This run uses the ASAP7 PDK with modified .lib files. The gates' delay, capacitance and power values were changed, so the results differ from those of the original ASAP7. The other PDK files (.lef, .gds, wire RC) are unchanged.

**config.mk**
```make
export PLATFORM = asap7
export DESIGN_NAME = mod_147_3_7_link_monitor_flat
export DESIGN_NICKNAME = d
export VERILOG_FILES = /design/src/rtl/mod_147_3_7_link_monitor_pkg.sv /design/src/rtl/mod_147_3_7_link_monitor_if.sv /design/src/rtl/mod_147_3_7_2_link_hold_counter.sv /design/src/rtl/mod_147_3_7_link_monitor.sv /design/src/flat_wrapper.sv
export SDC_FILE = /design/constraint.sdc
export NUM_CORES = 1
export LEC_CHECK = 0
export ABC_CLOCK_PERIOD_IN_PS = 415
export BUFFER_PORTS_ARGS = -buffer_cell BUFx4_ASAP7_75t_R
export CAP_MARGIN = 10
export CORE_UTILIZATION = 45
export CORNER = TC
export DETAILED_ROUTE_END_ITERATION = 8
export GPL_ROUTABILITY_DRIVEN = 0
export GPL_TIMING_DRIVEN = 0
export SYNTH_ARGS = -nofsm -noshare
export SYNTH_HDL_FRONTEND = slang
export SYNTH_SLANG_ARGS = --single-unit
export TC_NLDM_LIB_FILES = /design/modified/asap7sc7p5t_AO_RVT_TT_nldm_211120.lib /design/modified/asap7sc7p5t_INVBUF_RVT_TT_nldm_220122.lib /design/modified/asap7sc7p5t_OA_RVT_TT_nldm_211120.lib /design/modified/asap7sc7p5t_SIMPLE_RVT_TT_nldm_211120.lib /design/modified/asap7sc7p5t_SEQ_RVT_TT_nldm_220123.lib
```
**constraint.sdc**
```tcl
# times in ps, capacitances in fF
create_clock -name clk -period 415 [get_ports clk]
set_input_delay 83 -clock clk [delete_from_list [all_inputs] [get_ports clk]]
set_output_delay 83 -clock clk [all_outputs]
set_load 1 [all_outputs]
```
**src/rtl/mod_147_3_7_link_monitor_pkg.sv**
```systemverilog
// Clause 147 link-monitor shared definitions: state encodings, default
// qualification/hold cycle counts and counter width.
package pkg_147_link;

    typedef enum logic [1:0] {
        LINK_DOWN = 2'd0,
        LINK_QUAL = 2'd1,
        LINK_UP   = 2'd2,
        LINK_HOLD = 2'd3
    } lm_state_t;

    // 50 ms at 25 MHz
    localparam int unsigned LINK_QUAL_CYCLES_DEF = 1250000;
    localparam int unsigned LINK_HOLD_CYCLES_DEF = 1250000;
    localparam int unsigned CNT_W_DEF            = 21;

    function automatic logic link_is_ok(lm_state_t s);
        return (s == LINK_UP) || (s == LINK_HOLD);
    endfunction

endpackage

```
**src/rtl/mod_147_3_7_link_monitor_if.sv**
```systemverilog
// Control and status bundle of the Clause 147 link monitor.
interface mod_147_3_7_link_monitor_if;
    import pkg_147_link::*;

    logic      link_control;
    logic      pma_reset;
    logic      signal_ok;
    logic      link_status;
    logic      link_hold_timer_done;
    logic      link_hold_timer_not_done;
    lm_state_t lm_state;

    modport master (
        output link_control, pma_reset, signal_ok,
        input  link_status, link_hold_timer_done, link_hold_timer_not_done, lm_state
    );

    modport slave (
        input  link_control, pma_reset, signal_ok,
        output link_status, link_hold_timer_done, link_hold_timer_not_done, lm_state
    );

endinterface

```
**src/rtl/mod_147_3_7_2_link_hold_counter.sv**
```systemverilog
// Shared qualification/hold down-counter: load N-1 on start, expire N cycles
// later, saturate at zero when idle.
module mod_147_3_7_2_link_hold_counter #(
    parameter int unsigned CNT_W = 21
) (
    input  logic             clk,
    input  logic             reset_n,
    input  logic             start,
    input  logic             clear,
    input  logic [CNT_W-1:0] load_value,
    output logic             expire,
    output logic             done,
    output logic             not_done
);

    logic [CNT_W-1:0] count;
    logic             running;

    // Clear wins over start and over a coincident expiry, so an aborted
    // timer never produces a done pulse.
    always_ff @(posedge clk or negedge reset_n) begin
        if (!reset_n) begin
            count   <= '0;
            running <= 1'b0;
            done    <= 1'b0;
        end else begin
            done <= 1'b0;
            if (clear) begin
                count   <= '0;
                running <= 1'b0;
            end else if (start) begin
                count   <= load_value;
                running <= 1'b1;
            end else if (running) begin
                if (count == '0) begin
                    running <= 1'b0;
                    done    <= 1'b1;
                end else begin
                    count <= count - 1'b1;
                end
            end
        end
    end

    assign expire   = running && (count == '0);
    assign not_done = running;

endmodule

```
**src/rtl/mod_147_3_7_link_monitor.sv**
```systemverilog
// Clause 147 link monitor: qualifies signal_ok before declaring link up and
// tolerates short signal loss before declaring link down.
module mod_147_3_7_link_monitor
    import pkg_147_link::*;
#(
    parameter int unsigned LINK_QUAL_CYCLES = LINK_QUAL_CYCLES_DEF,
    parameter int unsigned LINK_HOLD_CYCLES = LINK_HOLD_CYCLES_DEF,
    parameter int unsigned CNT_W            = CNT_W_DEF
) (
    input  logic                         clk,
    input  logic                         reset_n,
    mod_147_3_7_link_monitor_if.slave    lm
);

    localparam logic [CNT_W-1:0] QUAL_LOAD = CNT_W'(LINK_QUAL_CYCLES - 1);
    localparam logic [CNT_W-1:0] HOLD_LOAD = CNT_W'(LINK_HOLD_CYCLES - 1);

    lm_state_t        state;
    lm_state_t        next_state;
    logic             force_down;
    logic             timer_start;
    logic             timer_clear;
    logic             timer_expire;
    logic             status_d;
    logic [CNT_W-1:0] load_value;

    assign force_down = !lm.link_control || lm.pma_reset;

    always_ff @(posedge clk or negedge reset_n) begin
        if (!reset_n) begin
            state          <= LINK_DOWN;
            lm.link_status <= 1'b0;
        end else begin
            state          <= next_state;
            lm.link_status <= status_d;
        end
    end

    // A signal_ok change takes priority over a coincident timer expiry.
    always_comb begin
        next_state = LINK_DOWN;
        if (!force_down) begin
            case (state)
                LINK_DOWN: next_state = lm.signal_ok ? LINK_QUAL : LINK_DOWN;
                LINK_QUAL: begin
                    if (!lm.signal_ok)     next_state = LINK_DOWN;
                    else if (timer_expire) next_state = LINK_UP;
                    else                   next_state = LINK_QUAL;
                end
                LINK_UP:   next_state = lm.signal_ok ? LINK_UP : LINK_HOLD;
                LINK_HOLD: begin
                    if (lm.signal_ok)      next_state = LINK_UP;
                    else if (timer_expire) next_state = LINK_DOWN;
                    else                   next_state = LINK_HOLD;
                end
                default:   next_state = LINK_DOWN;
            endcase
        end
    end

    always_comb begin
        timer_start = 1'b0;
        timer_clear = force_down;
        load_value  = (state == LINK_UP) ? HOLD_LOAD : QUAL_LOAD;
        status_d    = link_is_ok(next_state);
        if (!force_down) begin
            timer_start = ((state == LINK_DOWN) &&  lm.signal_ok) ||
                          ((state == LINK_UP)   && !lm.signal_ok);
            timer_clear = ((state == LINK_QUAL) && !lm.signal_ok) ||
                          ((state == LINK_HOLD) &&  lm.signal_ok);
        end
    end

    mod_147_3_7_2_link_hold_counter #(
        .CNT_W (CNT_W)
    ) u_link_hold_counter (
        .clk        (clk),
        .reset_n    (reset_n),
        .start      (timer_start),
        .clear      (timer_clear),
        .load_value (load_value),
        .expire     (timer_expire),
        .done       (lm.link_hold_timer_done),
        .not_done   (lm.link_hold_timer_not_done)
    );

    assign lm.lm_state = state;

endmodule

```
**src/flat_wrapper.sv**
```systemverilog
// flat-port wrapper written by rule: the top's interface ports become plain ports
module mod_147_3_7_link_monitor_flat import pkg_147_link::*;
#(
    parameter int unsigned LINK_QUAL_CYCLES = LINK_QUAL_CYCLES_DEF,
    parameter int unsigned LINK_HOLD_CYCLES = LINK_HOLD_CYCLES_DEF,
    parameter int unsigned CNT_W            = CNT_W_DEF
)
  (clk, reset_n, lm_link_control, lm_pma_reset, lm_signal_ok, lm_link_status, lm_link_hold_timer_done, lm_link_hold_timer_not_done, lm_lm_state);
  mod_147_3_7_link_monitor_if lm_i ();
  input  logic clk;
  input  logic reset_n;
  input wire logic [$bits(lm_i.link_control)-1:0] lm_link_control;
  input wire logic [$bits(lm_i.pma_reset)-1:0] lm_pma_reset;
  input wire logic [$bits(lm_i.signal_ok)-1:0] lm_signal_ok;
  output wire logic [$bits(lm_i.link_status)-1:0] lm_link_status;
  output wire logic [$bits(lm_i.link_hold_timer_done)-1:0] lm_link_hold_timer_done;
  output wire logic [$bits(lm_i.link_hold_timer_not_done)-1:0] lm_link_hold_timer_not_done;
  output wire logic [$bits(lm_i.lm_state)-1:0] lm_lm_state;
  assign lm_i.link_control = lm_link_control;
  assign lm_i.pma_reset = lm_pma_reset;
  assign lm_i.signal_ok = lm_signal_ok;
  assign lm_link_status = lm_i.link_status;
  assign lm_link_hold_timer_done = lm_i.link_hold_timer_done;
  assign lm_link_hold_timer_not_done = lm_i.link_hold_timer_not_done;
  assign lm_lm_state = lm_i.lm_state;
  mod_147_3_7_link_monitor #(.LINK_QUAL_CYCLES(LINK_QUAL_CYCLES), .LINK_HOLD_CYCLES(LINK_HOLD_CYCLES), .CNT_W(CNT_W)) u_core (.clk(clk), .reset_n(reset_n), .lm(lm_i));
endmodule
```
**asap7_excerpts/config.mk**
```make
# Excerpt of asap7/config.mk
# The design's config.mk overrides what is set with ?=.
export DONT_USE_CELLS          = *x1p*_ASAP7* *xp*_ASAP7*
export DONT_USE_CELLS          += SDF* ICG*
export PLACE_DENSITY ?= 0.60
export MIN_ROUTING_LAYER       ?= M2
export MIN_CLK_ROUTING_LAYER   ?= M4
export MAX_ROUTING_LAYER       ?= M7
```
**asap7_excerpts/tech.lef**
```lef
# Excerpt of asap7/lef/asap7_tech_1x_201209.lef
LAYER M2
  TYPE ROUTING ;
  DIRECTION HORIZONTAL ;
  WIDTH 0.018 ;
  PITCH 0.045 0.036 ;
END M2
LAYER M3
  TYPE ROUTING ;
  DIRECTION VERTICAL ;
  PITCH 0.036 ;
  WIDTH 0.018 ;
END M3
LAYER M4
  TYPE ROUTING ;
  DIRECTION HORIZONTAL ;
  PITCH 0.048 ;
  WIDTH 0.024 ;
END M4
LAYER M5
  TYPE ROUTING ;
  DIRECTION VERTICAL ;
  PITCH 0.048 ;
  WIDTH 0.024 ;
END M5
LAYER M6
  TYPE ROUTING ;
  DIRECTION HORIZONTAL ;
  PITCH 0.064 ;
  WIDTH 0.032 ;
END M6
LAYER M7
  TYPE ROUTING ;
  DIRECTION VERTICAL ;
  PITCH 0.064 ;
  WIDTH 0.032 ;
  TYPE ROUTING ;
  DIRECTION VERTICAL ;
END M7
# Excerpt of asap7/lef/asap7sc7p5t_28_R_1x_220121a.lef
SITE asap7sc7p5t
  CLASS CORE ;
  SIZE 0.054 BY 0.270 ;
END asap7sc7p5t
```
**asap7_excerpts/setRC.tcl**
```tcl
# Excerpt of asap7/setRC.tcl
# Resistance in kohm and capacitance in fF, per um of wire. Final timing uses extracted values instead.
set_layer_rc -layer M2 -resistance 4.62311E-02 -capacitance 1.84542E-01
set_layer_rc -layer M3 -resistance 3.63251E-02 -capacitance 1.53955E-01
set_layer_rc -layer M4 -resistance 2.03083E-02 -capacitance 1.89434E-01
set_layer_rc -layer M5 -resistance 1.93005E-02 -capacitance 1.71593E-01
set_layer_rc -layer M6 -resistance 1.18619E-02 -capacitance 1.76146E-01
set_layer_rc -layer M7 -resistance 1.25311E-02 -capacitance 1.47030E-01
set_wire_rc -signal -resistance 3.23151E-02 -capacitance 1.73323E-01
set_wire_rc -clock -resistance 5.13971E-02 -capacitance 1.44549E-01
```
**asap7_excerpts/modified/cells.lib**
```liberty
/* Modified .lib (not the original ASAP7 values) */
/* Excerpt of the modified library that the flow read. Cells: for some kinds of gate, the type with
   the most instances after synthesis of the first run. Some cells of the worst setup path after
   synthesis of the first run are included. Some of that path's arcs have their delay table, with
   only the index points near the path's slews and loads. Where several tables fit an arc's edges,
   the slowest sets its delay; tables that set no delay on this path are left out. Further tables
   are examples, with their first few index points only. Units and nominal conditions, the same in
   each file, are given once. Everything else is left out. */
/* /design/modified/asap7sc7p5t_AO_RVT_TT_nldm_211120.lib (modified) */
library (asap7sc7p5t_AO_RVT_TT_nldm_211120) {
  delay_model : table_lookup;
  capacitive_load_unit (1,ff);
  leakage_power_unit : "1pW";
  time_unit : "1ps";
  voltage_unit : "1V";
  nom_voltage : 0.7;
  lu_table_template (delay_template_7x7_x1) {
    variable_1 : input_net_transition;
    variable_2 : total_output_net_capacitance;
  }
  power_lut_template (power_template_7x7_x1) {
    variable_1 : input_transition_time;
    variable_2 : total_output_net_capacitance;
  }
  cell (AO21x1_ASAP7_75t_R) {
    area : 0.08748;
    leakage_power () {
      value : 154.093;
    }
    pin (Y) {
      direction : output;
      function : "(A1 * A2) + (B)";
      timing () {
        related_pin : "A2";
        timing_sense : positive_unate;
        timing_type : combinational;
        cell_rise (delay_template_7x7_x1) {
          index_1 ("10, 20, 40, 80");
          index_2 ("0.72, 1.44, 2.88");
          values ( \
            "13.197, 15.5691, 19.8939", \
            "15.2806, 17.6441, 21.9875", \
            "18.1686, 20.5944, 25.0489", \
            "22.1671, 24.6281, 29.0441" \
          );
        }
      }
      internal_power () {
        related_pin : "B";
        when : "(!A1 * !A2)";
        rise_power (power_template_7x7_x1) {
          index_1 ("5, 10, 20");
          index_2 ("0.72, 1.44, 2.88");
          values ( \
            "0.0616539, 0.0641269, 0.0661515", \
            "0.0591163, 0.0614496, 0.0635486", \
            "0.05663, 0.0585964, 0.0612452" \
          );
        }
      }
    }
    pin (A1) {
      direction : input;
      capacitance : 0.483742;
    }
    pin (A2) {
      direction : input;
      capacitance : 0.495917;
    }
    pin (B) {
      direction : input;
      capacitance : 0.496541;
    }
  }
}
/* /design/modified/asap7sc7p5t_INVBUF_RVT_TT_nldm_220122.lib (modified) */
library (asap7sc7p5t_INVBUF_RVT_TT_nldm_211120) {
  lu_table_template (delay_template_7x7_x1) {
    variable_1 : input_net_transition;
    variable_2 : total_output_net_capacitance;
  }
  power_lut_template (power_template_7x7_x1) {
    variable_1 : input_transition_time;
    variable_2 : total_output_net_capacitance;
  }
  cell (BUFx2_ASAP7_75t_R) {
    area : 0.0729;
    leakage_power () {
      value : 300.137;
    }
    pin (Y) {
      direction : output;
      function : "A";
      timing () {
        related_pin : "A";
        timing_sense : positive_unate;
        timing_type : combinational;
        cell_rise (delay_template_7x7_x1) {
          index_1 ("5, 10, 20");
          index_2 ("1.44, 2.88, 5.76");
          values ( \
            "11.1404, 13.3216, 17.252", \
            "12.3098, 14.4451, 18.4476", \
            "14.435, 16.5847, 20.4978" \
          );
        }
      }
      internal_power () {
        related_pin : "A";
        rise_power (power_template_7x7_x1) {
          index_1 ("5, 10");
          index_2 ("1.44, 2.88");
          values ( \
            "0.102538, 0.107441", \
            "0.100387, 0.104884" \
          );
        }
      }
    }
    pin (A) {
      direction : input;
      capacitance : 0.528936;
    }
  }
  cell (INVx1_ASAP7_75t_R) {
    area : 0.04374;
    leakage_power () {
      value : 105.387;
    }
    pin (Y) {
      direction : output;
      function : "!A";
      timing () {
        related_pin : "A";
        timing_sense : negative_unate;
        timing_type : combinational;
        cell_rise (delay_template_7x7_x1) {
          index_1 ("5, 10");
          index_2 ("0.72, 1.44, 2.88");
          values ( \
            "4.07522, 5.80634, 9.18954", \
            "5.13262, 6.85338, 10.2146" \
          );
        }
      }
    }
    pin (A) {
      direction : input;
      capacitance : 0.440149;
    }
  }
}
/* /design/modified/asap7sc7p5t_OA_RVT_TT_nldm_211120.lib (modified) */
library (asap7sc7p5t_OA_RVT_TT_nldm_211120) {
  lu_table_template (delay_template_7x7_x1) {
    variable_1 : input_net_transition;
    variable_2 : total_output_net_capacitance;
  }
  cell (OA211x2_ASAP7_75t_R) {
    area : 0.11664;
    leakage_power () {
      value : 239.253;
    }
    pin (Y) {
      direction : output;
      function : "(A1 * B * C) + (A2 * B * C)";
      timing () {
        related_pin : "A1";
        timing_sense : positive_unate;
        timing_type : combinational;
        cell_rise (delay_template_7x7_x1) {
          index_1 ("5, 10, 20");
          index_2 ("1.44, 2.88");
          values ( \
            "26.0492, 30.1948", \
            "27.4444, 31.5952", \
            "30.5091, 34.6449" \
          );
        }
      }
    }
    pin (A1) {
      direction : input;
      capacitance : 0.458806;
    }
    pin (A2) {
      direction : input;
      capacitance : 0.485894;
    }
    pin (B) {
      direction : input;
      capacitance : 0.370183;
    }
    pin (C) {
      direction : input;
      capacitance : 0.380187;
    }
  }
}
/* /design/modified/asap7sc7p5t_SIMPLE_RVT_TT_nldm_211120.lib (modified) */
library (asap7sc7p5t_SIMPLE_RVT_TT_nldm_211120) {
  lu_table_template (delay_template_7x7_x1) {
    variable_1 : input_net_transition;
    variable_2 : total_output_net_capacitance;
  }
  cell (AND2x2_ASAP7_75t_R) {
    area : 0.08748;
    leakage_power () {
      value : 194.722;
    }
    pin (Y) {
      direction : output;
      function : "(A * B)";
    }
    pin (A) {
      direction : input;
      capacitance : 0.352828;
    }
    pin (B) {
      direction : input;
      capacitance : 0.384215;
    }
  }
  cell (AND5x1_ASAP7_75t_R) {
    area : 0.11664;
    pin (Y) {
      direction : output;
      function : "(A * B * C * D * E)";
      timing () {
        related_pin : "D";
        timing_sense : positive_unate;
        timing_type : combinational;
        cell_rise (delay_template_7x7_x1) {
          index_1 ("5, 10, 20, 40");
          index_2 ("5.76, 11.52");
          values ( \
            "33.6806, 46.857", \
            "34.2948, 47.4719", \
            "35.3039, 48.487", \
            "37.0272, 50.2086" \
          );
        }
      }
    }
    pin (A) {
      direction : input;
      capacitance : 0.376281;
    }
    pin (B) {
      direction : input;
      capacitance : 0.341393;
    }
    pin (C) {
      direction : input;
      capacitance : 0.340716;
    }
    pin (D) {
      direction : input;
      capacitance : 0.341766;
    }
    pin (E) {
      direction : input;
      capacitance : 0.368668;
    }
  }
  cell (NAND2x1_ASAP7_75t_R) {
    area : 0.08748;
    leakage_power () {
      value : 120.431;
    }
    pin (Y) {
      direction : output;
      function : "(!A) + (!B)";
      timing () {
        related_pin : "A";
        timing_sense : negative_unate;
        timing_type : combinational;
        cell_rise (delay_template_7x7_x1) {
          index_1 ("5, 10, 20");
          index_2 ("0.72, 1.44, 2.88");
          values ( \
            "6.22626, 8.00478, 11.4737", \
            "7.2555, 9.0924, 12.5497", \
            "9.45042, 11.2527, 14.7529" \
          );
        }
      }
    }
    pin (A) {
      direction : input;
      capacitance : 0.742637;
    }
    pin (B) {
      direction : input;
      capacitance : 0.742748;
    }
  }
  cell (NOR2x1_ASAP7_75t_R) {
    area : 0.08748;
    leakage_power () {
      value : 112.426;
    }
    pin (Y) {
      direction : output;
      function : "(!A * !B)";
    }
    pin (A) {
      direction : input;
      capacitance : 1.0314;
    }
    pin (B) {
      direction : input;
      capacitance : 1.0477;
    }
  }
  cell (NOR3x1_ASAP7_75t_R) {
    area : 0.16038;
    pin (Y) {
      direction : output;
      function : "(!A * !B * !C)";
      timing () {
        related_pin : "C";
        timing_sense : negative_unate;
        timing_type : combinational;
        cell_rise (delay_template_7x7_x1) {
          index_1 ("20, 40");
          index_2 ("0.72, 1.44, 2.88");
          values ( \
            "14.3748, 17.1155, 22.3537", \
            "17.1471, 20.2472, 25.9805" \
          );
        }
      }
    }
    pin (A) {
      direction : input;
      capacitance : 1.35532;
    }
    pin (B) {
      direction : input;
      capacitance : 1.31656;
    }
    pin (C) {
      direction : input;
      capacitance : 1.27226;
    }
  }
  cell (OR2x2_ASAP7_75t_R) {
    area : 0.08748;
    pin (Y) {
      direction : output;
      function : "(A) + (B)";
      timing () {
        related_pin : "B";
        timing_sense : positive_unate;
        timing_type : combinational;
        cell_rise (delay_template_7x7_x1) {
          index_1 ("5, 10");
          index_2 ("1.44, 2.88");
          values ( \
            "16.6312, 19.7904", \
            "18.2113, 21.4259" \
          );
        }
      }
    }
    pin (A) {
      direction : input;
      capacitance : 0.374971;
    }
    pin (B) {
      direction : input;
      capacitance : 0.385365;
    }
  }
  cell (OR3x1_ASAP7_75t_R) {
    area : 0.08748;
    leakage_power () {
      value : 104.714;
    }
    pin (Y) {
      direction : output;
      function : "(A) + (B) + (C)";
    }
    pin (A) {
      direction : input;
      capacitance : 0.437717;
    }
    pin (B) {
      direction : input;
      capacitance : 0.409266;
    }
    pin (C) {
      direction : input;
      capacitance : 0.409478;
    }
  }
  cell (TIEHIx1_ASAP7_75t_R) {
    area : 0.04374;
    leakage_power () {
      value : 1.71859;
    }
    pin (H) {
      direction : output;
      function : "1";
    }
  }
  cell (XNOR2x2_ASAP7_75t_R) {
    area : 0.16038;
    leakage_power () {
      value : 463.613;
    }
    pin (Y) {
      direction : output;
      function : "(A * B) + (!A * !B)";
    }
    pin (A) {
      direction : input;
      capacitance : 0.84621;
    }
    pin (B) {
      direction : input;
      capacitance : 0.818103;
    }
  }
  cell (XOR2x1_ASAP7_75t_R) {
    area : 0.17496;
    pin (Y) {
      direction : output;
      function : "(A * !B) + (!A * B)";
      timing () {
        related_pin : "B";
        timing_sense : positive_unate;
        timing_type : combinational;
        when : "!A";
        cell_fall (delay_template_7x7_x1) {
          index_1 ("5, 10");
          index_2 ("0.72, 1.44, 2.88");
          values ( \
            "21.2924, 23.217, 26.3476", \
            "22.5439, 24.4753, 27.6493" \
          );
        }
      }
    }
    pin (A) {
      direction : input;
      capacitance : 1.32153;
    }
    pin (B) {
      direction : input;
      capacitance : 1.32464;
    }
  }
}
/* /design/modified/asap7sc7p5t_SEQ_RVT_TT_nldm_220123.lib (modified) */
library (asap7sc7p5t_SEQ_RVT_TT_nldm_220123) {
  lu_table_template (delay_template_7x7) {
    variable_1 : input_net_transition;
    variable_2 : total_output_net_capacitance;
  }
  power_lut_template (passive_power_template_7x1) {
    variable_1 : input_transition_time;
  }
  cell (DFFASRHQNx1_ASAP7_75t_R) {
    area : 0.37908;
    leakage_power () {
      value : 334.724;
    }
    pin (QN) {
      direction : output;
      function : "IQN";
      timing () {
        related_pin : "CLK";
        timing_sense : non_unate;
        timing_type : rising_edge;
        cell_rise (delay_template_7x7) {
          index_1 ("5, 10, 20");
          index_2 ("0.72, 1.44, 2.88");
          values ( \
            "38.4645, 42.3544, 48.7512", \
            "39.758, 43.6467, 50.0478", \
            "42.2746, 46.1762, 52.5704" \
          );
        }
      }
    }
    pin (CLK) {
      direction : input;
      capacitance : 0.347174;
      internal_power () {
        when : "(!D * !RESETN * !SETN * !QN)";
        rise_power (passive_power_template_7x1) {
          index_1 ("5, 10, 20");
          values ( \
            "0.272354, 0.26939, 0.264413" \
          );
        }
      }
    }
    pin (D) {
      direction : input;
      capacitance : 0.421259;
    }
    pin (RESETN) {
      direction : input;
      capacitance : 0.554842;
    }
    pin (SETN) {
      direction : input;
      capacitance : 0.809588;
    }
    ff (IQN,IQNN) {
      clear : "!SETN";
      clocked_on : "CLK";
      next_state : "!D";
      preset : "!RESETN";
    }
  }
}
```
Results with the modified .lib:
### Word-level counts from Yosys, hierarchy flattened

Cells that the tools add are included.

| operators by class | value |
|---|---|
| add/sub/neg operators | 1 |
| multiply operators | 0 |
| divide/modulo/power cells | 0 |
| order comparisons | 0 |
| equality and inequality tests | 6 |
| shift operators | 0 |
| muxes and demuxes | 22 |
| bitwise logic cells | 0 |
| reduce and logical (&&, ||, !) cells | 15 |

Operators with widths:

| kind | count |
|---|---|
| $mux W21 | 4 |
| $logic_not A21 Y1 | 1 |
| $sub A21 B1 Y21 const B | 1 |
| $mux W1 | 12 |
| $mux W2 | 5 |
| $eq A2 B2 Y1 const B | 4 |
| $pmux W2 S4 | 1 |
| $logic_and A1 B1 Y1 | 5 |
| $logic_or A1 B1 Y1 | 4 |
| $ne A3 B1 Y1 const B | 1 |
| $reduce_bool A3 Y1 | 1 |
| $eq A2 B1 Y1 const B | 1 |
| $logic_not A1 Y1 | 2 |
| $logic_not A2 Y1 | 1 |
| $reduce_and A2 Y1 | 1 |

| word-level totals | value |
|---|---|
| flip-flop bits (word level) | 26 |
| latch bits | 0 |
| RAM bits | 0 |
| memory bits (read-only) | 0 |
| bits of input ports | 5 |
| output and inout bits | 5 |
| logic and storage cells | 49 |
| memories | 0 |

### Longest topological paths before layout

Gate-level depths: netlist of the first run.

| depth | value |
|---|---|
| word-level depth | 8 |
| depth in mapped cells | 9 |
| depth with buffers taken out | 5 |

### Modules after synthesis

From an unflattened synthesis of the first run, not the netlist that was laid out.

| second synthesis, totals | value |
|---|---|
| cell total of the unflattened synthesis | 177 |
| area total of the unflattened synthesis | 25.034 µm² |

By module, submodules not included:

| module | times used | cells each | area each (µm²) | seq. area each (µm²) |
|---|---|---|---|---|
| mod_147_3_7_2_link_hold_counter | 1 | 158 | 22.978 | 8.719 |
| mod_147_3_7_link_monitor | 1 | 19 | 2.056 | 0.758 |

### Least setup slack after synthesis of the first run

OpenSTA, ideal clock, no wires.

| timing | value |
|---|---|
| path type | input port to flip-flop |
| from | input port lm_signal_ok |
| to | register u_core.u_link_hold_counter.count[11] |
| setup time | 13.5 ps |
| arrival time | 208.0 ps |
| data required time | 401.5 ps |
| slack | 193.5 ps |
| cell stages on the path | 7 |
| buffers on the path | 2 |
| path through | XOR2x1 > NOR3x1 > AO21x1 > BUFx2 > AND5x1 > OR2x2 > BUFx2 |

| between the ends | value |
|---|---|
| cells in the longest elaborated chain, start to end | 6 |
| elaborated cells between the ends (all ways) | 14 |
| those cells by class | 1 x eq/ne; 4 x mux; 9 x reduce/logical |

RTL lines:

| item | line | source |
|---|---|---|
| start, declared | flat_wrapper.sv:14 | `input wire logic [$bits(lm_i.signal_ok)-1:0] lm_signal_ok;` |
| $logic_not A1 Y1 | -- |  |
| $logic_and A1 B1 Y1 (on tied branches) | mod_147_3_7_link_monitor.sv:69, mod_147_3_7_link_monitor.sv:68 |  |
| $logic_or A1 B1 Y1 (on tied branches) | mod_147_3_7_link_monitor.sv:69, mod_147_3_7_link_monitor.sv:67 |  |
| $mux W1 | mod_147_3_7_link_monitor.sv:66 | `if (!force_down) begin` |
| $ne A3 B1 Y1 (no source line) (tied with other cells) | -- |  |
| $reduce_and A2 Y1 (no source line) or $mux W21 (tied branches) | -- |  |
| end signal, assigned | mod_147_3_7_2_link_hold_counter.sv:32 | `count <= load_value;` |
| end signal, assigned | mod_147_3_7_2_link_hold_counter.sv:39 | `count <= count - 1'b1;` |
| end, declared | mod_147_3_7_2_link_hold_counter.sv:16 | `logic [CNT_W-1:0] count;` |

Several ways; a longest one is shown, not always the timed one.
A chain may end at the register's enable or synchronous reset.

### Worst setup path in the final report of the first run

| timing | value |
|---|---|
| from | input port lm_signal_ok |
| to | register u_core.u_link_hold_counter.count[5] |

Same word-level chain as after synthesis.

### Cells and area after synthesis of the first run, for the excerpt's cell types

Cells by type:

| cell | count | total area (µm²) |
|---|---|---|
| INVx1 | 28 | 1.225 |
| DFFASRHQNx1 | 25 | 9.477 |
| BUFx2 | 20 | 1.458 |
| AO21x1 | 15 | 1.312 |
| AND2x2 | 11 | 0.962 |
| NAND2x1 | 8 | 0.700 |
| AND5x1 | 4 | 0.467 |
| OR3x1 | 4 | 0.350 |
| OA211x2 | 3 | 0.350 |
| XNOR2x2 | 2 | 0.321 |
| NOR2x1 | 2 | 0.175 |
| OR2x2 | 2 | 0.175 |
| XOR2x1 | 1 | 0.175 |
| NOR3x1 | 1 | 0.160 |
| TIEHIx1 | 1 | 0.044 |
| other types (18) | 55 | 6.634 |
| all cells | 182 | 23.984 |

### Worst setup path after synthesis of the first run, arc by arc

OpenSTA, ideal clock, no wires.

| start of the path | value |
|---|---|
| path type | input port to flip-flop |
| arrival at the input port | 83.0 ps |

Arc by arc:

| cell | timing arc | edge in and out | slew at the input (ps) | output load (fF) | arc delay (ps) |
|---|---|---|---|---|---|
| XOR2x1 | B to Y | fall to fall | 0.0 | 2.42 | 24.1 |
| NOR3x1 | C to Y | fall to rise | 21.1 | 2.35 | 20.6 |
| AO21x1 | A2 to Y | rise to rise | 25.9 | 0.90 | 16.7 |
| BUFx2 | A to Y | rise to rise | 9.3 | 3.88 | 15.7 |
| AND5x1 | D to Y | rise to rise | 13.6 | 0.39 | 22.4 |
| OR2x2 | B to Y | rise to rise | 7.9 | 0.53 | 15.5 |
| BUFx2 | A to Y | rise to rise | 6.8 | 0.42 | 10.0 |

| at the end point | value |
|---|---|
| arrival time | 208.0 ps |
| data required time | 401.5 ps |
| slack | 193.5 ps |

Results with the modified .lib:
==> results.txt, run 1 <==
Status = finished, final reports clean
Die H = 9.30 um
Routed vias = 1744
Htree depth = 1
Post-CTS Setup Bufs = 0
Commonest non-fill, non-tap cell in the layout = INVx1
CTS tree = built
IO Port Bufs = 9
Synthesized area per cell = 0.132 um2
Clock sink count = 25
Post-Synthesis Cells = 182
Cell with the most instances on the worst path = BUFx2
Unique cell type count in the Yosys netlist = 33
Max stage delay on crit path = 27 ps
Die area = 86.5 um2
Clock Skews = 3.74 ps
CP endpoint kind = register
Vias per inst = 6.44
Power Density = 4480 nW/um2
Pin count of the biggest net entering global routing = 26
Antenna viol nets, final = 0
Register area = 9.48 um2
GRT Overall Usage = 0.0684
Period Utilization, post-route = 0.537
Placed cell areas = 27.5 um2
Skew-Pair Late Insertion Delay = 30 ps
Area delta synth->final = 15.6%
WL per Instance = 1.68 um
Synth Cell Area = 24.0 um2
Nets = 225
Slew headroom = 0.860
Hold Crit Class = reg2reg
Share of cells above drive strength 1 = 0.269
Iteration-0 DRC Markers = 16
CTS resizes = 0
Worst-Margin Slew = 44.9 ps
Post-route design area = 27.7 um2
Crit path kind = in2reg
Global-route wire length before repair = 755 um
Sum Neg Setup Slack = 0 ps
Top cell type by total area after synthesis = DFFASRHQNx1
Min Clock Period, post-route = 223 ps
Clock-pin slew on the worst setup and hold paths = 22 ps
Inserted Diodes = 0
CP Launch Type = input port
Final setup vio count = 0
RSZ-0062 raised after global routing = false
Top cells by area, synth = DFFASRHQNx1, BUFx2, AO21x1
Sequential fraction of the synthesis area = 0.395
Number of core rows = 26
Number of fill cells = 298
Drt drc = 0
Ys Warns = 1
Hold Buf Count CTS = 0
Final HPWL DP = 333 um
Gr ovfl total = 0
Max-cap viol count = 0
Synth Register Bits = 25
Final Max Slew Viols = 0
Yosys top cell area share = 0.395
Crit-path cells = BUFx4 > XOR2x1 > NOR3x1 > AO21x1 > BUFx2 > BUFx2 > AO32x1 > BUFx2
Die Width = 9.30 um
IO Count = 10
Leakage power total = 30.9 nW
Pwr Total = 0.124 mW
Critical path required time = 432 ps
Initial core utilization = 0.472
DRT Wirelength = 454 um
TritonCTS buffer count = 3
Core area = 50.8 um2
Clk buf depth = 2
Commonest non-fill, non-tap cells in the layout = INVx1, DFFASRHQNx1, TIEHIx1
Placed insts = 267
Root Driver = BUFx2
Vias in the first global route = 1605
DR pass1 iterations = 5
Post-route insts no fill = 271
Max VDD drop = 0.00102 V
Arrival time at the worst endpoint = 240 ps
Multi-input logic area = 11.4 um2
Final hold vios = 0
Max Clk Rate = 4490 MHz
Critical path's slowest cell = XOR2x1
CP max FO = 10
## routing by layer
metal  GRT usage  up-vias  share of wire  routed length [um]
M1             -      670              -                   -
M2         0.156      998           0.40                 182
M3         0.143       66           0.53                 239
M4        0.0169       10          0.059                  27
M5        0.0147        0          0.011                   5
M6             0        0              0                   0
M7             0        -              0                   0
## cells in the mapped netlist
master,n
AO211x2,1
BUFx3,3
OAI21x1,2
DFFASRHQNx1,25
NOR3x1,1
AO21x2,1
OR4x1,2
AND2x2,11
AO22x1,4
AO31x2,1
AOI22x1,1
NAND2x1,8
OR3x1,4
AND5x2,1
AOI21x1,4
AO221x1,7
BUFx6f,1
XNOR2x2,2
BUFx2,20
AND3x1,11
AOI211x1,1
TIEHIx1,1
INVx1,28
OA21x2,1
AND4x1,10
OA211x2,3
AO21x1,15
XOR2x1,1
AO32x1,3
NOR2x1,2
NAND3x1,1
AND5x1,4
OR2x2,2
## metrics by stage
stage / hold slack [ps] / setup WS [ps] / util
after floorplan: 43.0 / 193 / -
after global placement: 45.1 / 162 / 0.541
after detailed placement: 46.1 / 162 / 0.541
after CTS: 45.5 / 194 / 0.546
after global routing: 47.9 / 189 / 0.546
final: 45.0 / 192 / 0.546
## state kept, by name, summed over array words and instances, names as in the netlist
name	count
u_core.lm.link_status	1
u_core.u_link_hold_counter.count	21
u_core.lm.lm_state	1
u_core.u_link_hold_counter.not_done	1
u_core.u_link_hold_counter.done	1
## worst paths after layout
check	cells after the start	startpoint	endpoint	slack [ps]
max in group asynchronous	1	reset_n	u_core.u_link_hold_counter.count[4]	350
worst max register to register	8	u_core.u_link_hold_counter.count[10]	u_core.u_link_hold_counter.count[20]	197
worst min register to register	1	u_core.u_link_hold_counter.count[12]	u_core.u_link_hold_counter.count[12]	45
worst min-delay path	1	u_core.u_link_hold_counter.count[12]	u_core.u_link_hold_counter.count[12]	45
min in group asynchronous	1	reset_n	u_core.u_link_hold_counter.count[7]	52
worst max-delay path	8	lm_signal_ok	u_core.u_link_hold_counter.count[5]	192
## power by group
part           internal, mW  total, mW  switching [mW]
logic                0.0198     0.0472          0.0273
clock network       0.00478     0.0222          0.0174
registers            0.0503     0.0549         0.00463
total                0.0749      0.124          0.0494
## cell type report
type                       count  area share
tap                           52      0.0547
inverter                      28      0.0442
clock buffer                   3     0.00789
sequential                    25       0.342
tie                           25      0.0394
timing repair buffer           9      0.0331
multi-input combinational    104       0.410
clock inverter                 1     0.00158
buffer                        24      0.0673
## cell families after synthesis
logic type | after synthesis | share of synthesized area
flops | 25 | 0.395
other cells | 1 | 0.00182
buf+inv | 52 | 0.129
compound gates | 44 | 0.219
simple gates | 57 | 0.235
xor+xnor | 3 | 0.0207
## critical path, delay by kind of cell
family | cells | cell delay [ps]
XOR/XNOR | 1 | 27
AO/OA/AOI/OAI | 2 | 38
AND/OR/NAND/NOR | 1 | 23
buffers and inverters | 4 | 66
No activity file was read; power rests on OpenSTA's default activity.
==> run 2: changes to the inputs <==
--- a/config.mk
+++ b/config.mk
@@ -5,7 +5,8 @@
 export SDC_FILE = /design/constraint.sdc
 export NUM_CORES = 1
 export LEC_CHECK = 0
-export ABC_CLOCK_PERIOD_IN_PS = 415
+export ABC_AREA = 1
+export ABC_CLOCK_PERIOD_IN_PS = 211
 export BUFFER_PORTS_ARGS = -buffer_cell BUFx4_ASAP7_75t_R
 export CAP_MARGIN = 10
 export CORE_UTILIZATION = 45
==> constraint.sdc (replaced) <==
# times in ps, capacitances in fF
create_clock -name clk -period 211 [get_ports clk]
set_input_delay 42.2 -clock clk [delete_from_list [all_inputs] [get_ports clk]]
set_output_delay 42.2 -clock clk [all_outputs]
set_load 1 [all_outputs]
Results with the modified .lib:
==> run 2 against run 1 <==
Routed wire length is 7.3% lower. Worst setup slack got worse by 170 ps. Utilization decreased by 1.7 points. Via count shrank 2.8%. Highest routed layer unchanged.
==> results.txt, run 2 <==
Leakage power total = 35.0 nW (+13%)
Skew-Pair Late Insertion Delay = 31 ps (about the same)
Die area = 101 um2 (+17%)
Hold Crit Class = in2async
CP Launch Type = register
Final Max Slew Viols = 0 (unchanged)
Synthesized area per cell = 0.132 um2 (+0.13%)
R2R cell count = 11 (+3)
Die H = 10.0 um (+8.1%)
R2R Path End = u_core.u_link_hold_counter.count[4]
RSZ-0062 raised after global routing = false
Sum Neg Setup Slack = 0 ps (unchanged)
CP endpoint kind = register
Initial core utilization = 0.466 (-0.00617)
Crit path kind = reg2reg
Hold Buf Count CTS = 0 (unchanged)
Commonest non-fill, non-tap cells in the layout = NAND2x1, INVx1, NAND2x2
IO Port Bufs = 9 (unchanged)
Reg2reg start = u_core.u_link_hold_counter.count[0]
Top cells by area, synth = DFFASRHQNx1, NAND2x1, NAND2x2
Sw power = 0.150 mW (+200%)
Post-route insts no fill = 316 (+17%)
Antenna viol nets, final = 0 (unchanged)
Synth Cell Area = 29.2 um2 (+22%)
Core area = 62.6 um2 (+23%)
Layout Utilization = 0.529 (-0.0173)
Root Driver = BUFx2
Clock-pin slew on the worst setup and hold paths = 24 ps (+3 ps)
Flop2flop setup slack = 22 ps (-174 ps)
Clk pwr share = 0.141 (-0.038)
Sequential power share = 0.347 (-0.095)
Int Pwr = 0.173 mW (+130%)
CP max FO = 10 (unchanged)
Share of cells above drive strength 1 = 0.283 (+0.0135)
Critical path's slowest cell = DFFASRHQNx1
Nets = 264 (+17%)
Post-synth top cells = NAND2x1, INVx1, NAND2x2, DFFASRHQNx1, NAND3x1
IO Count = 10 (unchanged)
M2 Wirelength = 188 um (+3.3%)
Max stage delay on crit path = 57 ps (+30 ps)
Final setup vio count = 0 (unchanged)
DRT Wirelength = 421 um (-7.3%)
Clock Skews = 3.09 ps (-0.648 ps)
Final hold vios = 0 (unchanged)
Most flops, register = u_core.u_link_hold_counter.count
TritonCTS buffer count = 3 (unchanged)
Pin count of the biggest net entering global routing = 26 (unchanged)
Cell with the most instances on the worst path = NAND2x2
Max VDD drop = 0.00233 V (+130%)
Sequential fraction of the synthesis area = 0.325 (-0.0701)
Clk buf depth = 2 (unchanged)
Levels on crit path = 11 (+3)
Htree depth = 1 (unchanged)
Routed wl M4 = 18 um (-33%)
DR WL M3 = 203 um (-15%)
Post-Synthesis Cells = 221 (+21%)
Vias per inst = 5.36 (-17%)
CTS resizes = 0 (unchanged)
Area delta synth->final = 13.4%
Top FF cell, synth = DFFASRHQNx1
Post-CTS Setup Bufs = 0 (unchanged)
Worst-Margin Slew = 37.3 ps (-7.51 ps)
DR pass1 iterations = 3 (-2)
WL per Instance = 1.33 um (-20%)
CP Buf/Inv Count = 2 (-2)
CP top delay family = simple AND/OR/NAND/NOR gates
Arrival time at the worst endpoint = 207 ps (-33 ps)
Dpl ws = 24.3 ps (-138 ps)
Critical path required time = 229 ps (-203 ps)
CTS tree = built
Unique cell type count in the Yosys netlist = 25 (-24%)
Max reg flops = 21 (unchanged)
GRT Overall Usage = 0.0575 (-0.0108)
Status = finished, final reports clean
Max Clk Rate = 5300 MHz
Clock sink count = 25 (unchanged)
Global-route wire length before repair = 726 um (-3.8%)
Pwr Total = 0.322 mW (+160%)
Crit-path cells = AND2x4 > AND2x4 > AND2x4 > AND2x4 > NAND2x2 > NAND2x2 > NAND2x2 > INVx6 > BUFx12f > NAND2x2 > NAND2x2
Final worst slack = 22.3 ps (-170 ps)
Max-cap viol count = 0 (unchanged)
Final HPWL DP = 317 um (-4.8%)
Yosys top cell area share = 0.325 (-0.0701)
Iteration-0 DRC Markers = 37 (+21)
Ys Warns = 1 (unchanged)
Slew headroom = 0.883 (+0.0235)
Min Clock Period, post-route = 189 ps
Net Sw Frac = 0.465 (+0.0672)
Top cell type by total area after synthesis = DFFASRHQNx1
Die Width = 10.0 um (+8.1%)
Inserted Diodes = 0 (unchanged)
Synth async-reset ratio = 1.00 (unchanged)
Gr ovfl total = 0 (unchanged)
Routed vias = 1695 (-2.8%)
Power Density = 9750 nW/um2 (+120%)
Comb pwr share = 0.513 (+0.134)
Number of core rows = 29 (+12%)
Synth Register Bits = 25 (unchanged)
Placed insts = 312 (+17%)
Drt drc = 0 (unchanged)
Period Utilization, post-route = 0.894
Commonest non-fill, non-tap cell in the layout = NAND2x1
Top-count cell post-synth = NAND2x1
Vias in the first global route = 1586 (-1.2%)
==> run 2: layout make-up <==
cell class              count  area, um2
tie cells                  25       1.09
clock buffers               3      0.219
inverters                  39       1.90
fillers                   348       29.5
flip-flops and latches     25       9.48
plain buffers               4      0.481
clock inverters             1     0.0437
repair buffers              9      0.919
multi-input cells         152       17.3
well taps                  58       1.69
==> run 2: cells by family after synthesis <==
| logic type | after synthesis | share of synthesized area |
|---|---|---|
| other | 1 | 0.00150 |
| xor gates and xnor gates | 5 | 0.0280 |
| DFF | 25 | 0.325 |
| AOI/OAI and AO/OA | 20 | 0.0710 |
| and+or+nand+nor | 127 | 0.493 |
| buffers and inverters | 43 | 0.0815 |
==> run 2: how the worst max path moves through the flow <==
| stage | slack, ps | endpoint | from |
|---|---|---|---|
| 3_5_place_dp | 24 | u_core.u_link_hold_counter.count[4] | lm_signal_ok |
| 2_1_floorplan | 41 | u_core.u_link_hold_counter.count[11] | u_core.u_link_hold_counter.count[0] |
| 5_1_grt | 14 | u_core.u_link_hold_counter.count[4] | u_core.u_link_hold_counter.count[0] |
| 6_report | 22 | u_core.u_link_hold_counter.count[4] | u_core.u_link_hold_counter.count[0] |
| 3_3_place_gp | 25 | u_core.u_link_hold_counter.count[13] | lm_signal_ok |
| 4_1_cts | 23 | u_core.u_link_hold_counter.count[4] | u_core.u_link_hold_counter.count[0] |
==> run 2: power groups by stage <==
| stage | combinational (mW) | sequential (mW) | clock, mW |
|---|---|---|---|
| after global routing | 0.177 | 0.113 | 0.0524 |
| after CTS | 0.167 | 0.112 | 0.0491 |
| after floorplan | 0.148 | 0.113 | 0 |
| final | 0.165 | 0.112 | 0.0454 |
| after detailed placement | 0.166 | 0.115 | 0 |
| after global placement | 0.166 | 0.115 | 0 |
==> run 2: layer usage <==
metal | track usage | part of all wire
M2 | 0.135 | 0.45
M3 | 0.115 | 0.48
M4 | 0.0114 | 0.043
M5 | 0.0170 | 0.024
M6 | 0 | 0
M7 | 0 | 0
==> run 2: through the flow <==
| step | instance area, um2 | hold slack (ps) |
|---|---|---|
| 2_1_floorplan | 30.2 | 26.3 |
| 3_3_place_gp | 32.8 | 45.7 |
| 3_5_place_dp | 32.8 | 46.4 |
| 4_1_cts | 33.1 | 10.2 |
| 5_1_grt | 33.1 | 9.05 |
| 6_report | 33.1 | 11.0 |
==> run 3: changes to the inputs <==
--- a/config.mk
+++ b/config.mk
@@ -6,15 +6,16 @@
 export NUM_CORES = 1
 export LEC_CHECK = 0
 export ABC_AREA = 1
-export ABC_CLOCK_PERIOD_IN_PS = 211
+export ABC_CLOCK_PERIOD_IN_PS = 170
 export BUFFER_PORTS_ARGS = -buffer_cell BUFx4_ASAP7_75t_R
 export CAP_MARGIN = 10
 export CORE_UTILIZATION = 45
 export CORNER = TC
 export DETAILED_ROUTE_END_ITERATION = 8
 export GPL_ROUTABILITY_DRIVEN = 0
-export GPL_TIMING_DRIVEN = 0
+export PLACE_DENSITY = 0.66
 export SYNTH_ARGS = -nofsm -noshare
 export SYNTH_HDL_FRONTEND = slang
 export SYNTH_SLANG_ARGS = --single-unit
 export TC_NLDM_LIB_FILES = /design/modified/asap7sc7p5t_AO_RVT_TT_nldm_211120.lib /design/modified/asap7sc7p5t_INVBUF_RVT_TT_nldm_220122.lib /design/modified/asap7sc7p5t_OA_RVT_TT_nldm_211120.lib /design/modified/asap7sc7p5t_SIMPLE_RVT_TT_nldm_211120.lib /design/modified/asap7sc7p5t_SEQ_RVT_TT_nldm_220123.lib
+export TNS_END_PERCENT = 30
==> constraint.sdc (replaced) <==
# times in ps, capacitances in fF
create_clock -name clk -period 170 [get_ports clk]
set_input_delay 34 -clock clk [delete_from_list [all_inputs] [get_ports clk]]
set_output_delay 34 -clock clk [all_outputs]
set_load 1 [all_outputs]
Results with the modified .lib:
==> run 3 against run 2 <==
Utilization up 3.0 points. First-iteration DRC count fell by 30%. Sequential power grew 20%. Routed wire length is 8.6% higher. Global-route usage hardly changed. Non-clock buffer count rose by 17. Largest power group unchanged. Critical path depth is 1 higher. Worst hold slack got worse by 9.1 ps. Die area unchanged. Clock power is 39% higher.
==> results.txt, run 3 (synthesis results as in run 2) <==
R2R cell count = 12 (+1)
Max stage delay on crit path = 49 ps (-9 ps)
Global-route wire length before repair = 734 um (+1.1%)
Clk buf depth = 2 (unchanged)
Final setup vio count = 0 (unchanged)
Max VDD drop = 0.00328 V (+41%)
CP endpoint kind = register
Final Max Slew Viols = 0 (unchanged)
Number of core rows = 29 (unchanged)
Hold Crit Class = in2async
Crit-path cells = AND2x4 > AND2x4 > AND2x4 > AND2x4 > NAND2x2 > NAND2x2 > INVx4 > BUFx6f > NAND2x1 > INVx1 > NAND2x1 > NAND2x1
Reg2reg start = u_core.u_link_hold_counter.count[1]
Slew headroom = 0.891 (+0.00725)
Commonest non-fill, non-tap cells in the layout = NAND2x1, INVx1, NAND2x2
Placed cell areas = 33.7 um2 (+2.8%)
Pin count of the biggest net entering global routing = 26 (unchanged)
Drt drc = 0 (unchanged)
Clock Skews = 2.60 ps (-0.495 ps)
Worst-Margin Slew = 35.0 ps (-2.32 ps)
Status = finished, final reports clean
Period Utilization, post-route = 0.964 (+0.0700)
Hold Buf Count CTS = 0 (unchanged)
Critical path required time = 189 ps (-41 ps)
DR pass1 iterations = 3 (unchanged)
Vias in the first global route = 1683 (+6.1%)
Critical path's slowest cell = DFFASRHQNx1
Die H = 10.0 um (unchanged)
GRT Overall Usage = 0.0579 (+0.000309)
Post-route design area = 34.9 um2 (+5.6%)
Cell with the most instances on the worst path = AND2x4
Clock sink count = 25 (unchanged)
Initial core utilization = 0.466 (unchanged)
Gr ovfl total = 0 (unchanged)
CP Buf/Inv Count = 3 (+1)
Arrival time at the worst endpoint = 183 ps (-24 ps)
Pwr Total = 0.423 mW (+31%)
Power Density = 12100 nW/um2 (+24%)
Flop2flop setup slack = 6 ps (-16 ps)
CP Launch Type = register
Final hold vios = 0 (unchanged)
IO Count = 10 (unchanged)
CTS tree = built
Layout Utilization = 0.558 (+0.0296)
Clock-pin slew on the worst setup and hold paths = 25 ps (about the same)
Max Clk Rate = 6100 MHz (+15%)
R2R Path End = u_core.u_link_hold_counter.count[19]
CP max FO = 9 (-1)
DRT Wirelength = 457 um (+8.6%)
Share of cells above drive strength 1 = 0.335 (+0.0516)
Skew-Pair Late Insertion Delay = 31 ps (about the same)
Inserted Diodes = 0 (unchanged)
Area delta synth->final = 19.8%
Die area = 101 um2 (unchanged)
Routed vias = 1802 (+6.3%)
Most flops, register = u_core.u_link_hold_counter.count
Max-cap viol count = 0 (unchanged)
Sum Neg Setup Slack = 0 ps (unchanged)
Vias per inst = 5.36 (about the same)
Max reg flops = 21 (unchanged)
Antenna viol nets, final = 0 (unchanged)
CP top delay family = simple AND/OR/NAND/NOR gates
Commonest non-fill, non-tap cell in the layout = NAND2x1
Root Driver = BUFx2
Min Clock Period, post-route = 164 ps (-24.8 ps)
Core area = 62.6 um2 (unchanged)
TritonCTS buffer count = 3 (unchanged)
Die Width = 10.0 um (unchanged)
IO Port Bufs = 9 (unchanged)
Final HPWL DP = 337 um (+6.3%)
WL per Instance = 1.36 um (+2.1%)
Leakage power total = 42.0 nW (+20%)
Htree depth = 1 (unchanged)
Iteration-0 DRC Markers = 26 (-30%)
Crit path kind = reg2reg
Worst hold slack = 1.88 ps (-9.10 ps)
Nets = 284 (+7.6%)
==> run 3: worst max path at each step <==
stage                     cells after the start                                 from                                   end
after global placement                       12  u_core.u_link_hold_counter.count[0]  u_core.u_link_hold_counter.count[11]
after CTS                                    10  u_core.u_link_hold_counter.count[1]  u_core.u_link_hold_counter.count[16]
after floorplan                              11  u_core.u_link_hold_counter.count[0]  u_core.u_link_hold_counter.count[11]
after global routing                         12  u_core.u_link_hold_counter.count[1]  u_core.u_link_hold_counter.count[19]
after detailed placement                     12  u_core.u_link_hold_counter.count[0]  u_core.u_link_hold_counter.count[11]
final                                        12  u_core.u_link_hold_counter.count[1]  u_core.u_link_hold_counter.count[19]
==> run 3: area by class of cell <==
type / instances / area [um2]
sequential: 25 / 9.48
multi-input combinational: 154 / 17.5
clock buffer: 4 / 0.335
tie: 25 / 1.09
timing repair buffer: 30 / 2.81
timing repair inverter: 1 / 0.102
fill: 355 / 27.6
inverter: 39 / 1.92
tap: 58 / 1.69
==> run 3: routing by layer <==
| metal | share of wire | up-vias | track usage | routed length, um |
|---|---|---|---|---|
| M7 | 0 | - | 0 | 0 |
| M6 | 0 | 0 | 0 | 0 |
| M5 | 0.022 | 0 | 0.0170 | 10 |
| M4 | 0.046 | 12 | 0.0106 | 21 |
| M3 | 0.53 | 47 | 0.120 | 240 |
| M2 | 0.41 | 989 | 0.133 | 186 |
| M1 | - | 754 | - | - |
==> run 3: repair_timing <==
action	4_1_cts	5_1_grt
setup buffers	0	5
endpoints found under the setup margin	0	18
gates resized for setup	0	5
==> run 3: metrics by stage <==
stage / instances / setup slack (ps)
after floorplan: 245 / 0.323
after global placement: 324 / 5.59
after detailed placement: 324 / 5.20
after CTS: 328 / 0.692
after global routing: 336 / -0.546
final: 336 / 6.05
==> run 3: power by group <==
part	total, mW	switching (mW)	internal (mW)
Sequential	0.134	0.00743	0.127
Clock	0.0633	0.0461	0.0172
Combinational	0.225	0.141	0.0848
